==> src/rtl/mem_access_ctrl.sv <==
// mem_access_ctrl
//   Multi-cycle data-memory access controller sitting between the mem stage
//   and the data RAM. Accepts one load/store, checks alignment, runs a single
//   byte-enabled req/ack RAM transaction and stalls the pipeline until the RAM
//   answers. Returns sign/zero-extended load data with a one-cycle done pulse.
//
//   Optional feature macro: MEM_ACCESS_TIMEOUT_EN
//     defined   -> REQ gives up after TIMEOUT_CYCLES ack-less cycles (err_o=1)
//     undefined -> REQ waits for ram_ack_i indefinitely
//
// Ports
//   clk_i, rst_n_i       clock, async active-low reset
//   req_i, op_i          access request from mem and its op code
//   addr_i, wdata_i      byte address, right-aligned store data
//   rdata_o              extended load result (valid with done_o)
//   done_o, err_o        completion pulse, misaligned/timeout flag
//   stall_o              pipeline hold
//   ram_req_o/we_o       RAM request / write strobe
//   ram_addr_o           word address (bits [1:0] = 0)
//   ram_be_o, ram_wdata_o byte enables, lane-replicated store data
//   ram_ack_i, ram_rdata_i RAM completion and read word
module mem_access_ctrl #(
  parameter int ADDR_WIDTH     = 32,
  parameter int DATA_WIDTH     = 32,
  parameter int TIMEOUT_CYCLES = 16
) (
  input  logic                  clk_i,
  input  logic                  rst_n_i,
  input  logic                  req_i,
  input  logic [3:0]            op_i,
  input  logic [ADDR_WIDTH-1:0] addr_i,
  input  logic [31:0]           wdata_i,
  output logic [31:0]           rdata_o,
  output logic                  done_o,
  output logic                  err_o,
  output logic                  stall_o,
  output logic                  ram_req_o,
  output logic                  ram_we_o,
  output logic [ADDR_WIDTH-1:0] ram_addr_o,
  output logic [3:0]            ram_be_o,
  output logic [31:0]           ram_wdata_o,
  input  logic                  ram_ack_i,
  input  logic [31:0]           ram_rdata_i
);

  // Op codes (shared with the pipeline's defines)
  localparam logic [3:0] OP_NONE = 4'd0;
  localparam logic [3:0] OP_LB   = 4'd1;
  localparam logic [3:0] OP_LH   = 4'd2;
  localparam logic [3:0] OP_LW   = 4'd3;
  localparam logic [3:0] OP_LBU  = 4'd4;
  localparam logic [3:0] OP_LHU  = 4'd5;
  localparam logic [3:0] OP_SB   = 4'd6;
  localparam logic [3:0] OP_SH   = 4'd7;
  localparam logic [3:0] OP_SW   = 4'd8;

  typedef enum logic [1:0] {S_IDLE, S_REQ, S_DONE} state_t;

  state_t                state_q, state_d;
  logic [3:0]            op_q, op_d;
  logic [1:0]            lane_q, lane_d;
  logic                  ram_req_q, ram_req_d;
  logic                  ram_we_q, ram_we_d;
  logic [ADDR_WIDTH-1:0] ram_addr_q, ram_addr_d;
  logic [3:0]            ram_be_q, ram_be_d;
  logic [31:0]           ram_wdata_q, ram_wdata_d;
  logic [31:0]           rdata_q, rdata_d;
  logic                  err_q, err_d;

  // Incoming request decode
  logic        valid_req;
  logic        in_store;
  logic        in_bad;
  logic [3:0]  in_be;
  logic [31:0] in_wdata;

  assign valid_req = req_i && (op_i != OP_NONE);

  always_comb begin
    in_store = 1'b0;
    in_bad   = 1'b0;
    in_be    = 4'b1111;
    in_wdata = wdata_i;
    case (op_i)
      OP_LB, OP_LBU: ;
      OP_LH, OP_LHU: in_bad = addr_i[0];
      OP_LW:         in_bad = |addr_i[1:0];
      OP_SB: begin
        in_store = 1'b1;
        in_be    = 4'b0001 << addr_i[1:0];
        in_wdata = {4{wdata_i[7:0]}};
      end
      OP_SH: begin
        in_store = 1'b1;
        in_bad   = addr_i[0];
        in_be    = addr_i[1] ? 4'b1100 : 4'b0011;
        in_wdata = {2{wdata_i[15:0]}};
      end
      OP_SW: begin
        in_store = 1'b1;
        in_bad   = |addr_i[1:0];
      end
      // Undefined op codes are completed with an error rather than
      // touching the RAM with an unknown access type.
      default: in_bad = 1'b1;
    endcase
  end

  // Load lane extraction from the RAM word
  function automatic logic [31:0] load_ext(input logic [3:0]  op,
                                           input logic [1:0]  lane,
                                           input logic [31:0] w);
    logic [7:0]  b;
    logic [15:0] h;
    b = w[8*lane +: 8];
    h = lane[1] ? w[31:16] : w[15:0];
    case (op)
      OP_LB:   load_ext = {{24{b[7]}}, b};
      OP_LBU:  load_ext = {24'h0, b};
      OP_LH:   load_ext = {{16{h[15]}}, h};
      OP_LHU:  load_ext = {16'h0, h};
      OP_LW:   load_ext = w;
      default: load_ext = 32'h0;
    endcase
  endfunction

  // Optional REQ timeout
  logic timeout_hit;
`ifdef MEM_ACCESS_TIMEOUT_EN
  localparam int CW = (TIMEOUT_CYCLES < 2) ? 1 : $clog2(TIMEOUT_CYCLES);
  logic [CW-1:0] cnt_q, cnt_d;
  // Terminal count reached on the TIMEOUT_CYCLES-th ack-less REQ cycle
  assign timeout_hit = (cnt_q == CW'(TIMEOUT_CYCLES - 1));

  always_comb begin
    cnt_d = cnt_q;
    if (state_q == S_IDLE)                   cnt_d = '0;
    else if (state_q == S_REQ && !ram_ack_i) cnt_d = cnt_q + 1'b1;
  end

  always_ff @(posedge clk_i or negedge rst_n_i) begin
    if (!rst_n_i) cnt_q <= '0;
    else          cnt_q <= cnt_d;
  end
`else
  assign timeout_hit = 1'b0;
`endif

  // Parameters only meaningful in some builds
  logic unused_params;
  assign unused_params = (TIMEOUT_CYCLES == 0) | (DATA_WIDTH != 32);

  // Next-state / datapath
  always_comb begin
    state_d     = state_q;
    op_d        = op_q;
    lane_d      = lane_q;
    ram_req_d   = ram_req_q;
    ram_we_d    = ram_we_q;
    ram_addr_d  = ram_addr_q;
    ram_be_d    = ram_be_q;
    ram_wdata_d = ram_wdata_q;
    rdata_d     = rdata_q;
    err_d       = err_q;
    case (state_q)
      S_IDLE: begin
        if (valid_req) begin
          op_d   = op_i;
          lane_d = addr_i[1:0];
          if (in_bad) begin
            err_d   = 1'b1;
            rdata_d = 32'h0;
            state_d = S_DONE;
          end else begin
            ram_req_d   = 1'b1;
            ram_we_d    = in_store;
            ram_addr_d  = {addr_i[ADDR_WIDTH-1:2], 2'b00};
            ram_be_d    = in_be;
            ram_wdata_d = in_store ? in_wdata : 32'h0;
            state_d     = S_REQ;
          end
        end
      end
      S_REQ: begin
        // Ack beats the terminal count when both happen together
        if (ram_ack_i || timeout_hit) begin
          rdata_d     = ram_ack_i ? load_ext(op_q, lane_q, ram_rdata_i) : 32'h0;
          err_d       = !ram_ack_i;
          ram_req_d   = 1'b0;
          ram_we_d    = 1'b0;
          ram_addr_d  = '0;
          ram_be_d    = 4'b0000;
          ram_wdata_d = 32'h0;
          state_d     = S_DONE;
        end
      end
      S_DONE: begin
        rdata_d = 32'h0;
        err_d   = 1'b0;
        state_d = S_IDLE;
      end
      default: state_d = S_IDLE;
    endcase
  end

  always_ff @(posedge clk_i or negedge rst_n_i) begin
    if (!rst_n_i) begin
      state_q     <= S_IDLE;
      op_q        <= OP_NONE;
      lane_q      <= 2'b00;
      ram_req_q   <= 1'b0;
      ram_we_q    <= 1'b0;
      ram_addr_q  <= '0;
      ram_be_q    <= 4'b0000;
      ram_wdata_q <= 32'h0;
      rdata_q     <= 32'h0;
      err_q       <= 1'b0;
    end else begin
      state_q     <= state_d;
      op_q        <= op_d;
      lane_q      <= lane_d;
      ram_req_q   <= ram_req_d;
      ram_we_q    <= ram_we_d;
      ram_addr_q  <= ram_addr_d;
      ram_be_q    <= ram_be_d;
      ram_wdata_q <= ram_wdata_d;
      rdata_q     <= rdata_d;
      err_q       <= err_d;
    end
  end

  assign done_o      = (state_q == S_DONE);
  assign err_o       = err_q;
  assign rdata_o     = rdata_q;
  // Gated by reset so every output reads 0 while reset is held
  assign stall_o     = rst_n_i & (((state_q == S_IDLE) & valid_req) | (state_q == S_REQ));
  assign ram_req_o   = ram_req_q;
  assign ram_we_o    = ram_we_q;
  assign ram_addr_o  = ram_addr_q;
  assign ram_be_o    = ram_be_q;
  assign ram_wdata_o = ram_wdata_q;

endmodule

==> config.mk <==
export PLATFORM = asap7
export DESIGN_NAME = mem_access_ctrl
export DESIGN_NICKNAME = d
export VERILOG_FILES = /design/src/rtl/mem_access_ctrl.sv
export SDC_FILE = /design/constraint.sdc
export NUM_CORES = 1
export LEC_CHECK = 0
export ABC_AREA = 1
export CORE_MARGIN = 0.5
export CORE_UTILIZATION = 45
export CORNER = WC
export CTS_BUF_LIST = BUFx4_ASAP7_75t_R BUFx8_ASAP7_75t_R
export DETAILED_ROUTE_END_ITERATION = 10
export DONT_BUFFER_PORTS = 1
export PLACE_DENSITY = 0.66
export SETUP_SLACK_MARGIN = 20.0
export SLEW_MARGIN = 10
export SYNTH_ARGS = -nofsm -noshare
export SYNTH_HDL_FRONTEND = slang
export SYNTH_SLANG_ARGS = --single-unit
==> constraint.sdc <==
# times in ps, capacitances in fF
create_clock -name clk_i -period 634 [get_ports clk_i]
set_clock_uncertainty 10 [all_clocks]
set_input_delay 126.8 -clock clk_i [delete_from_list [all_inputs] [get_ports clk_i]]
set_output_delay 126.8 -clock clk_i [all_outputs]
set_load 5 [all_outputs]
Yosys cells after proc, flatten, opt, wreduce, memory -nomap -nowiden
Index checks and enable logic that the tools add are counted.
W data, S select, Z words.
{"block": "totals", "register_bits": 111, "output_inout_bits": 105}
{"block": "op_classes", "eq_ne": 19, "n_shift": 2, "mux": 38, "n_bitwise": 3, "n_reduce_logical": 15}
{"cell": "$mux W32", "count": 9}
{"cell": "$pmux W32 S2", "count": 3}
{"cell": "$pmux W32 S5", "count": 1}
{"cell": "$pmux W32 S3", "count": 1}
{"cell": "$shiftx A32 B6 Y8", "count": 1}
{"cell": "$eq A4 B3 Y1 const B", "count": 6}
{"cell": "$eq A4 B2 Y1 const B", "count": 4}
{"cell": "$mux W16", "count": 1}
{"cell": "$mux W4", "count": 4}
{"cell": "$pmux W4 S2", "count": 2}
{"cell": "$mux W1", "count": 9}
{"cell": "$reduce_or A3 Y1", "count": 3}
{"cell": "$eq A4 B1 Y1 const B", "count": 2}
{"cell": "$ne A2 B2 Y1 const B", "count": 4}
{"cell": "$reduce_and A4 Y1", "count": 2}
{"cell": "$mux W2", "count": 3}
{"cell": "$pmux W1 S3", "count": 2}
{"cell": "$eq A4 B4 Y1 const B", "count": 1}
{"cell": "$pmux W1 S2", "count": 2}
{"cell": "$pmux W2 S2", "count": 1}
{"cell": "$reduce_and A2 Y1", "count": 2}
{"cell": "$reduce_bool A4 Y1", "count": 1}
{"cell": "$reduce_or A2 Y1", "count": 2}
{"cell": "$shl A1 B2 Y4 const A", "count": 1}
{"cell": "9 further kinds", "count": 10}

Longest topological paths before layout
Gate-level depths: netlist of run 1.
{"block": "depth", "word_depth": 7, "mapped_depth": 14, "depth_no_buf": 9}

Least setup slack after synthesis of run 1
OpenSTA, ideal clock, no wires.
{"block": "synth_path", "path_type": "input -> register", "from": "input op_i[2]", "to": "register ram_wdata_q[3] (netlist: ram_wdata_o[3])", "setup_ps": 37.1, "arrival_ps": 464.7, "t_required_ps": 586.9, "setup_slack_ps": 122.2, "path_stages": 12, "path_cell_list": "BUFx6f -> NOR2x2 -> INVx2 -> OAI21x1 -> NOR2x2 -> INVx1 -> AND2x2 -> BUFx6f -> BUFx6f -> BUFx2 -> OAI21x1 -> OAI21x1"}
{"block": "synth_between", "elab_chain_len": 7, "elab_cells_between_ends": 23}
{"element": "start: declaration", "line": "30", "source": "input logic [3:0] op_i,"}
{"element": "$eq A4 B3 Y1 or $eq A4 B4 Y1 (tied branches)", "line": "84", "source": "case (op_i)"}
{"element": "$reduce_or A3 Y1 (no source line)"}
{"element": "$mux W1", "line": "84"}
{"element": "$mux W32", "line": "179", "source": "ram_wdata_d = in_store ? in_wdata : 32'h0;"}
{"element": "$mux W32", "line": "170", "source": "if (in_bad) begin"}
{"element": "$mux W32", "line": "167", "source": "if (valid_req) begin"}
{"element": "$pmux W32 S2", "line": "165", "source": "case (state_q)"}
{"element": "end signal: assignment", "line": "226", "source": "ram_wdata_q <= ram_wdata_d;"}
{"element": "end: declaration", "line": "66", "source": "logic [31:0] ram_wdata_q, ram_wdata_d;"}
Several ways; a longest one is shown, not always the timed one. The select of a mux whose other input is x is not followed.
A chain may end at the register's enable or synchronous reset.

Worst setup path in the final report of run 1
{"block": "layout_path", "from": "register state_q[1]", "to": "output stall_o"}
{"block": "layout_between", "elab_chain_len": 4, "elab_cells_between_ends": 5}
{"element": "start: declaration", "line": "59", "source": "state_t state_q, state_d;"}
{"element": "start signal: assignment", "line": "219", "source": "state_q <= state_d;"}
{"element": "$logic_not A2 Y1", "line": "236", "source": "assign stall_o = rst_n_i & (((state_q == S_IDLE) & valid_req) | (state_q == S_REQ));"}
{"element": "$and A1 B1 Y1", "line": "236"}
{"element": "$or A1 B1 Y1 (*)", "line": "236"}
{"element": "$and A1 B1 Y1 (*)", "line": "236"}
{"element": "end: declaration", "line": "36", "source": "output logic stall_o,"}
Mark *: on every way between the ends. The rest lies on a longest branch, timed or not.

==> summary.txt, run 1 <==
Route
  • Iteration count of the initial detailed-routing pass: 4
  • Routed wire length: ~2.3 mm
  • DR WL/cell: 2.116 microns
  • Drt drc: 0
  • Initial detailed-routing violation count: 91
  • Vias: 7,651
  • DRT antenna net count: 0
  • Via density: 6.899

Power and ir drop
  • Pwr Density: 6074 mW/mm^2
  • Net Sw Power: 0.0004065 W
  • Leak: ~1000 nW
  • Sw Share: 0.5513
  • P_int: around 0.00033 W
  • Clock network fraction of design power: 0.125
  • Max VDD drop: between 2 and 2.5 mV
  • Total power draw: between 0.0007 and 0.0008 W
  • Logic pwr share: 0.587
  • Part of the power in registers: 0.288

Synthesis
  • Cell area after synthesis: 111.8 sq um
  • Simple-Gate Fraction of Synth Area: 0.2342
  • FF+latch count, synth: approximately 110
  • Adder-Cell Fraction of Synth Area: 0
  • Compound-gate portion of the synthesized area: 0.2883
  • Largest family of logic cells by synthesized area: compound AO/OA/AOI/OAI gates
  • Syn Inst Count: 888
  • Syn Area/Cell: 0.1259 sq um
  • YS warnings: 1
  • Synth cell types: 23
  • Post-synthesis sequential area ratio: 0.3696
  • Xor/xnor share of the synthesized area: 0

Timing
  • Fin crit share: 0.9194
  • RSZ-0062 raised after global routing: false
  • Count of final setup violators: 0
  • Normalized max-slew margin: 0.1550
  • Worst-Margin Slew: around 270 ps
  • Fin. max-slew vios: 0
  • Post-route setup TNS: 0 ps
  • Final min period: 582.9 ps
  • F_max: approximately 1.7 GHz
  • Hold Vio Cnt, Final: 0

Floorplanning
  • Initial Util: 0.4543
  • Die Span Y: around 17 microns
  • FP Rows: 58
  • Core region area: 246.1 sq um
  • Number of top-level pins: 209
  • Die Wd: approximately 17 microns
  • DIE AREA: 281.0 sq um

Clock tree
  • Clk Tree Root Cell: BUFx4
  • Clock transition at path regs: 61 ps
  • Clock sink count: 109
  • H-tree depth: 3
  • Clk buf depth: 2
  • Worst skew pair latency: 102 ps
  • Total CTS buffers: 9
  • TritonCTS clock tree: done

Worst setup path
  • Critical path's slowest cell: DFFASRHQNx1
  • Crit end category: primary output
  • CP Cell Sequence: AND2x2, INVx1, NOR2x2, BUFx2, OA21x2
  • Worst EP required: 497 ps
  • CP startpoint kind: register
  • Max stage delay on crit path: about 120 ps
  • Buf/Inv on CP: 2
  • WP data arrival: 446 ps
  • Worst-path fanout max: 13
  • Crit-path leading delay family: flip-flops
  • CP Class: reg -> out

Final layout
  • Fillers: 1,341
  • Antenna cells: 0
  • P&R area growth vs syn: 8.595%
  • Share of cells above drive strength 1: 0.09466
  • Multi-input gate area: just under 60 sq um
  • Sequential cell area: between 40 and 50 sq um
  • Nets: 1,092

Flow run
  • Max-cap viol count: 0

Place
  • Gp weighted congestion: 0.5612
  • PortBufs: 0
  • Detailed Place HPWL: 1.706 mm

Global route
  • First-pass GRT wire length: about 3.7 mm
  • Largest net degree at the start of global routing: 110
  • GRT Residual Overflow: 0
  • Tot GR Track Use: 0.1017
  • Vias in the first global route: 6,922

Hold path
  • Hold Crit Class: in -> reg

Status
  • Outcome: complete, no violations
-- state kept, by name, indices dropped and copies added, names as in the netlist --
register and count:
err_o 1, lane_q 2, op_q 4, ram_addr_o 30
ram_be_o 4, ram_req_o 1, ram_wdata_o 32, ram_we_o 1
rdata_o 32, state_q 2
-- placed cells by master, fill, tap and decap left out, drive strengths merged --
master,Yosys,layout
AND3,18,18
CKINVDC,0,5
OAI21,181,181
AOI21,57,57
NOR2,51,51
NOR3,11,11
AO21,46,46
NAND3,1,1
INV,143,145
OA21,3,3
DFFASRHQN,109,109
AND2,22,22
TIELO,1,2
OAI22,1,1
NAND2,182,182
OR3,1,1
BUF,60,49
TIEHI,1,109
-- power groups by stage --
stage	sequential, W	combinational, W	clock, W
3_5_place_dp	0.000217	0.000428	0
4_1_cts	0.000213	0.000432	0.0000939
3_3_place_gp	0.000217	0.000426	0
2_1_floorplan	0.000214	0.000405	0
6_report	0.000212	0.000433	0.0000924
5_1_grt	0.000215	0.000454	0.0000983
-- through the flow --
stage / util / cell area [sq um] / setup slack [ps] / hold slack, ps / instances
5_1_grt: 0.4934 / 121.4 / 31.51 / 0.1036 / 1109
2_1_floorplan: - / 116.6 / 122.2 / 71.23 / 997
6_report: 0.4934 / 121.4 / 51.12 / 8.052 / 1109
3_3_place_gp: 0.4745 / 116.8 / 88.46 / 75.90 / 1079
4_1_cts: 0.4868 / 119.8 / 29.55 / 4.245 / 1097
3_5_place_dp: 0.4745 / 116.8 / 81.18 / 76.72 / 1079
-- path summary, 6_finish.rpt --
path / cells after the start / end / slack [ps] / start
worst min register to register: 1 / err_o / 76 / err_o
max in group asynchronous: 4 / rdata_o[0] / 452 / rst_n_i
worst min-delay path: 2 / ram_wdata_o[6] / 8 / wdata_i[6]
worst max register to register: 8 / rdata_o[21] / 75 / op_q[1]
worst max-delay path: 5 / stall_o / 51 / state_q[1]
min in group asynchronous: 2 / ram_be_o[3] / 20 / rst_n_i
-- cells in the mapped netlist --
cell         count  area (sq um)
INVx1          136         5.949
OAI22x1          1        0.1458
AND2x2          22         1.925
NAND2x1        181         15.83
DFFASRHQNx1    109         41.32
NAND3x1          1        0.1604
TIEHIx1          1       0.04374
INVx2            7        0.4082
NOR3x1          11         1.764
AO21x1          46         4.024
NOR2x2           4        0.5832
TIELOx1          1       0.04374
BUFx3           11        0.9623
BUFx2           39         2.843
AND3x1          18         1.575
BUFx6f           7         1.021
NOR2x1          47         4.112
BUFx12f          3        0.7873
NAND2x2          1        0.1458
OR3x1            1       0.08748
OA21x2           3        0.3062
AOI21x1         57         6.648
OAI21x1        181         21.11
-- layout make-up --
class | count | share of cell area
Clock buffer | 9 | 0.007566
Clock inverter | 7 | 0.01537
Inverter | 143 | 0.05272
Multi-Input combinational cell | 574 | 0.4812
Sequential cell | 109 | 0.3403
Tap cell | 116 | 0.02786
Tie cell | 111 | 0.03999
Timing Repair Buffer | 40 | 0.03495
-- per-layer routing --
layer | routed length (microns) | up-vias | GRT usage
M7 | 0 | - | 0
M6 | 0 | 0 | 0
M5 | 132 | 0 | 0.03325
M4 | 296 | 123 | 0.05194
M3 | 1047 | 490 | 0.1856
M2 | 870 | 4167 | 0.2342
M1 | - | 2871 | -
-- what timing repair did --
item / 4_1_cts / 5_1_grt
hold buffers: 2 / 8
setup buffers: 0 / 2
setup endpoints to repair: 0 / 1
endpoints found under the hold margin: 110 / 8
-- cell families (layout without fill, tap and decap cells) --
logic type,after synthesis,in the layout
and+or+nand+nor,286,286
buffers and inverters,203,199
DFF,109,109
AOI/OAI and AO/OA,288,288
other,2,111
Power figures use the tool's default switching activity.
==> inputs of run 2 (changes only) <==
--- a/config.mk
+++ b/config.mk
@@ -6,5 +6,4 @@
 export NUM_CORES = 1
 export LEC_CHECK = 0
-export ABC_AREA = 1
 export CORE_MARGIN = 0.5
 export CORE_UTILIZATION = 45
==> constraint.sdc (replaced) <==
# times in ps, capacitances in fF
create_clock -name clk_i -period 634 [get_ports clk_i]
set_clock_uncertainty 10 [all_clocks]
set_input_delay 0 -clock clk_i [delete_from_list [all_inputs] [get_ports clk_i]]
set_output_delay 0 -clock clk_i [all_outputs]
set_load 5 [all_outputs]
==> summary.txt, run 2 <==
Timing
  • Post-route setup TNS: 0 ps
  • Normalized max-slew margin: 0.1975
  • Hold WS: -23.93 ps
  • Worst-Margin Slew: 256.8 ps
  • Count of final setup violators: 0
  • Fin. max-slew vios: 0
  • Fin crit share: 0.9336
  • Hold Vio Cnt, Final: 3
  • F_max: between 1.5 and 2 GHz
  • Final min period: 591.9 ps
  • RSZ-0062 raised after global routing: true

Global route
  • GR Util M3: 0.2269
  • Vias in the first global route: between 6k and 7k
  • First-pass GRT wire length: roughly 3.3 mm
  • M2 Usage GRT: 0.2473
  • Largest net degree at the start of global routing: 110
  • Gr busiest metal: M2
  • GRT Residual Overflow: 0
  • M4 Track Usage GR: 0.04794
  • Tot GR Track Use: 0.1158

Synthesis
  • Post-synth ARST share: 1.000
  • Synth area leaders: DFFASRHQNx1, AO21x1, AND3x1
  • FF+latch count, synth: around 110
  • Syn Area/Cell: 0.1339 sq um
  • Synth area leader: DFFASRHQNx1
  • Synth cell types: 32
  • Post-synth top area share: 0.4717
  • Cell area after synthesis: just under 90 sq um
  • YS warnings: 1
  • Top cells by count, synth: AO21x1, INVx1, DFFASRHQNx1, AND3x1, AND2x2
  • Syn Inst Count: 654
  • Primary FF master, synth: DFFASRHQNx1
  • Post-synthesis sequential area ratio: 0.4717
  • Most frequent cell after synthesis: AO21x1

Floorplanning
  • Core region area: roughly 190 sq um
  • Number of top-level pins: 209
  • DIE AREA: 223.6 sq um
  • Die Span Y: around 15 microns
  • Die Wd: 14.95 microns
  • Initial Util: 0.4584
  • FP Rows: 51

Final layout
  • Commonest cells after routing, fill and taps aside: BUFx2, AO21x1, INVx1
  • Antenna cells: 0
  • Nets: 1,218
  • Core Util, Final: 0.6355
  • Fillers: 951
  • Share of cells above drive strength 1: 0.4629
  • Most common library cell in the layout ignoring fill and taps: BUFx2
  • P&R area growth vs syn: 38.63%

Clock tree
  • Worst skew pair latency: 99 ps
  • Clk buf depth: 2
  • TritonCTS clock tree: done
  • H-tree depth: 3
  • Clock transition at path regs: 46 ps
  • Total CTS buffers: 9
  • Clock sink count: between 100 and 150
  • Post-CTS setup buffers: 0
  • Clk Tree Root Cell: BUFx4

Place
  • PortBufs: 0
  • Gp weighted congestion: 0.6188
  • Detailed Place HPWL: 1.427 mm

Power and ir drop
  • P_int: 0.0003448 W
  • Logic pwr share: 0.531
  • Clock network fraction of design power: 0.138
  • Sw Share: 0.4339
  • Leak: approximately 1400 nW
  • Part of the power in registers: 0.330
  • Max VDD drop: 1.980 mV
  • Net Sw Power: 0.0002653 W
  • Pwr Density: 5036 mW/mm^2

Hold path
  • Hold depth: 4
  • WHS Endpoint: rdata_o[19]
  • Worst hold start: ram_rdata_i[19]
  • Hold Crit Class: in -> reg

Worst setup path
  • WP data arrival: 677 ps
  • Critical path's slowest cell: INVx2
  • CP startpoint kind: register
  • Buf/Inv on CP: 3
  • Critical R2R Launch: state_q[0]
  • Worst-path fanout max: 26
  • CP Class: reg -> reg
  • R2R depth: 7
  • Crit-path leading delay family: buffers and inverters
  • Max stage delay on crit path: 110 ps
  • R2R Path End: rdata_o[20]
  • Crit path depth: 7
  • FF-to-FF setup slack: 42 ps
  • Crit end category: register
  • Worst EP required: 719 ps
  • CP Cell Sequence: INVx1, AND3x1, NOR2x1, OAI21x1, INVx2, AO22x2, BUFx2

Route
  • Initial detailed-routing violation count: 186
  • DRT antenna net count: 0
  • Via density: roughly 6.7
  • Drt drc: 0
  • Routed wire length: approximately 2.4 mm
  • DR WL/cell: 2.004 microns
  • Iteration count of the initial detailed-routing pass: 6
  • Vias: 8,137

Flow run
  • Max-cap viol count: 0

Status
  • Outcome: finished, violations left
  • Failing checks: negative hold slack
-- run 2: cell types whose count changed in the layout (fill, tap and decap cells not counted), sizes merged, moves of 15 or more --
cell / change
NOR2: -22
BUF: +346
OA21: +21
AOI21: -54
AND3: +40
INV: -25
OA211: +18
AND2: +15
NAND2: -176
OAI21: -179
AO21: +102
AO22: +38
-- run 2: final cells by class --
cell class                 instances  area, sq um  share of cell area
clock buffer                      10        1.094            0.009005
clock inverter                     6       0.5686            0.004682
inverter                         114        5.016             0.04130
multi-input combinational        384        37.18              0.3062
sequential                       109        41.32              0.3403
tap                              102        2.974             0.02449
tie                              111        4.855             0.03998
timing repair buffer             385        28.43              0.2341
-- run 2: worst max path at each step --
stage / endpoint / startpoint / slack (ps)
4_1_cts: ram_addr_o[14] / state_q[0] / 47
3_3_place_gp: rdata_o[2] / state_q[0] / 102
2_1_floorplan: rdata_o[21] / lane_q[1] / 141
6_report: rdata_o[20] / state_q[0] / 42
5_1_grt: rdata_o[20] / state_q[0] / 12
3_5_place_dp: rdata_o[28] / state_q[0] / 90
-- run 2: metrics by stage --
stage	instance area, sq um	setup slack, ps	total power, W	cells
floorplan	92.36	141.4	0.0004324	763
global placement	92.22	102.0	0.0004442	830
detailed placement	92.22	89.84	0.0004469	830
CTS	106.5	47.25	0.0005784	1016
global route	121.4	11.64	0.0006306	1221
finish	121.4	42.11	0.0006115	1221
-- run 2: tightest hold or removal path: cells and delay by family --
family	cells	cell delay [ps]
buffers and inverters	2	53
AOI/OAI and AO/OA	2	60
-- run 2: power by group through the flow --
| stage | combinational [W] | clock [W] | sequential [W] |
|---|---|---|---|
| 2_1_floorplan | 0.000232 | 0 | 0.000200 |
| 3_3_place_gp | 0.000239 | 0 | 0.000205 |
| 3_5_place_dp | 0.000241 | 0 | 0.000206 |
| 4_1_cts | 0.000291 | 0.0000859 | 0.000202 |
| 5_1_grt | 0.000337 | 0.0000899 | 0.000204 |
| 6_report | 0.000325 | 0.0000845 | 0.000202 |
-- run 2: logic make-up after synthesis --
| family | synth area share |
|---|---|
| and+or+nand+nor | 0.1480 |
| other | 0.0009987 |
| buffers and inverters | 0.1040 |
| DFF | 0.4717 |
| xor gates and xnor gates | 0.001831 |
| AOI/OAI and AO/OA | 0.2735 |
-- run 2: layer usage --
layer  routed length [microns]  vias to the layer above
M2                         750                     4180
M3                        1222                      814
M4                         346                      160
M1                           -                     2983
M7                           0                        -
M6                           0                        0
M5                         127                        0
-- run 2: what timing repair did --
item / 4_1_cts / 5_1_grt
hold endpoints to repair: 217 / 106
setup endpoints to repair: 0 / 18
hold buffers: 170 / 204
==> inputs of run 3 (changes only) <==
Settings changed: CORE_ASPECT_RATIO set to 0.75, CORE_MARGIN 0.5 to 1.5.
==> summary.txt, run 3 (synthesized netlist as in run 2, its figures left out) <==
Status
  • Outcome: finished, violations left
  • Failing checks: negative hold slack

Route
  • Routed wire length: 2.695 mm
  • DR WL/cell: 2.246 microns
  • Initial detailed-routing violation count: between 200 and 250
  • DRT antenna net count: 0
  • Via density: 6.861
  • Iteration count of the initial detailed-routing pass: 4
  • Vias: around 8k
  • Drt drc: 0

Floorplanning
  • FP Rows: 44
  • Core region area: roughly 190 sq um
  • Initial Util: 0.4582
  • Number of top-level pins: 209
  • DIE AREA: roughly 290 sq um
  • Die Span Y: 15.08 microns
  • Die Wd: 19.11 microns

Timing
  • Hold WS: -17.92 ps
  • RSZ-0062 raised after global routing: false
  • Fin. max-slew vios: 0
  • Count of final setup violators: 0
  • Hold Vio Cnt, Final: 26
  • Final WS setup: 49.46 ps
  • Worst-Margin Slew: 263.5 ps
  • Fin crit share: 0.9220
  • Normalized max-slew margin: 0.1765
  • Final min period: roughly 580 ps
  • F_max: 1.711 GHz
  • Post-route setup TNS: 0 ps

Worst setup path
  • Max stage delay on crit path: 146 ps
  • Crit-path leading delay family: simple AND/OR/NAND/NOR gates
  • CP Cell Sequence: INVx1, AND4x1, AO22x1, BUFx2, AO21x1, BUFx2, AO22x2, BUFx2
  • Worst EP required: 698 ps
  • Critical path's slowest cell: AND4x1
  • CP Class: reg -> reg
  • Worst-path fanout max: 25
  • Crit end category: register
  • Most frequent cell on the critical path: BUFx2
  • CP startpoint kind: register
  • Buf/Inv on CP: 4
  • WP data arrival: about 650 ps

Clock tree
  • H-tree depth: 3
  • TritonCTS clock tree: done
  • Total CTS buffers: 9
  • Worst skew pair latency: 102 ps
  • Clock transition at path regs: 52 ps
  • Clock sink count: roughly 110
  • Clk buf depth: 2
  • Clk Tree Root Cell: BUFx4

Final layout
  • Final non-filler cell total: 1,200
  • Share of cells above drive strength 1: 0.4604
  • Nets: 1,211
  • Sequential cell area: slightly above 40 sq um
  • Commonest cells after routing, fill and taps aside: BUFx2, AO21x1, INVx1
  • Antenna cells: 0
  • Most common library cell in the layout ignoring fill and taps: BUFx2
  • Fillers: 960
  • Multi-input gate area: 37.09 sq um
  • P&R area growth vs syn: 38.08%

Power and ir drop
  • Max VDD drop: 3.344 mV
  • Leak: between 1000 and 1500 nW
  • Total power draw: 0.0006196 W
  • Pwr Density: 5123 mW/mm^2

Global route
  • Tot GR Track Use: 0.1008
  • GRT Residual Overflow: 0
  • Largest net degree at the start of global routing: 110
  • Vias in the first global route: 6,538
  • First-pass GRT wire length: 3.685 mm

Flow run
  • Max-cap viol count: 0

Place
  • DP Worst Slack: around 110 ps
  • Detailed Place HPWL: ~1.7 mm
  • PortBufs: 0
  • Placed insts: 816
  • Gp weighted congestion: 0.5625

Hold path
  • Hold Crit Class: in -> reg
==> run 3: cell count changes in the layout (fill, tap and decap cells not counted), moves of 2 or more <==
cell | before | now
INVx5 | 0 | 2
BUFx3 | 1 | 3
BUFx2 | 380 | 374
BUFx6f | 2 | 0
INVx6 | 3 | 1
==> run 3: tightest hold or removal path: cells and delay by family <==
family | cells | cell delay [ps]
AO/OA/AOI/OAI | 1 | 26
buffers and inverters | 3 | 77
AND/OR/NAND/NOR | 1 | 21
==> run 3: report_power, final <==
part	total (W)	switching [W]	internal [W]
clock	0.0000908	0.0000597	0.0000311
combinational	0.000326	0.000194	0.000132
sequential	0.000202	0.0000195	0.000183
==> run 3: worst paths after layout <==
path / startpoint / end / slack [ps] / cells after the start
max in group asynchronous: rst_n_i / ram_wdata_o[21] / 514 / 5
min in group asynchronous: rst_n_i / rdata_o[13] / 2 / 5
min reg2reg: ram_wdata_o[26] / ram_wdata_o[26] / 103 / 2
max: op_q[0] / rdata_o[4] / 49 / 8
max reg2reg: op_q[0] / rdata_o[4] / 49 / 8
min: addr_i[17] / ram_addr_o[17] / -18 / 5
==> run 3: stage by stage <==
step             util  area (sq um)
2_1_floorplan       -         92.36
6_report       0.6327         121.0
3_3_place_gp   0.4796         91.69
3_5_place_dp   0.4796         91.69
4_1_cts        0.5561         106.3
5_1_grt        0.6327         121.0
==> run 3: area by class of cell <==
type,count,share of cell area
clock buffers,10,0.009040
clock inverters,6,0.009402
repair buffers,379,0.2305
multi-input cells,383,0.3067
flip-flops and latches,109,0.3416
inverters,114,0.04147
tie cells,111,0.04014
well taps,88,0.02121
==> run 3: repair_timing <==
action | CTS | global route
endpoints found under the hold margin | 217 | 107
hold buffers | 167 | 201
setup buffers | 0 | 0
==> run 3: metal layers <==
metal / part of all wire / routed length [microns] / track usage / vias up
M5: 0.053 / 144 / 0.04032 / 0
M7: 0 / 0 / 0 / -
M2: 0.32 / 865 / 0.2234 / 4304
M3: 0.46 / 1229 / 0.1759 / 818
M4: 0.17 / 455 / 0.06032 / 144
M1: - / - / - / 2967
M6: 0 / 0 / 0 / 0
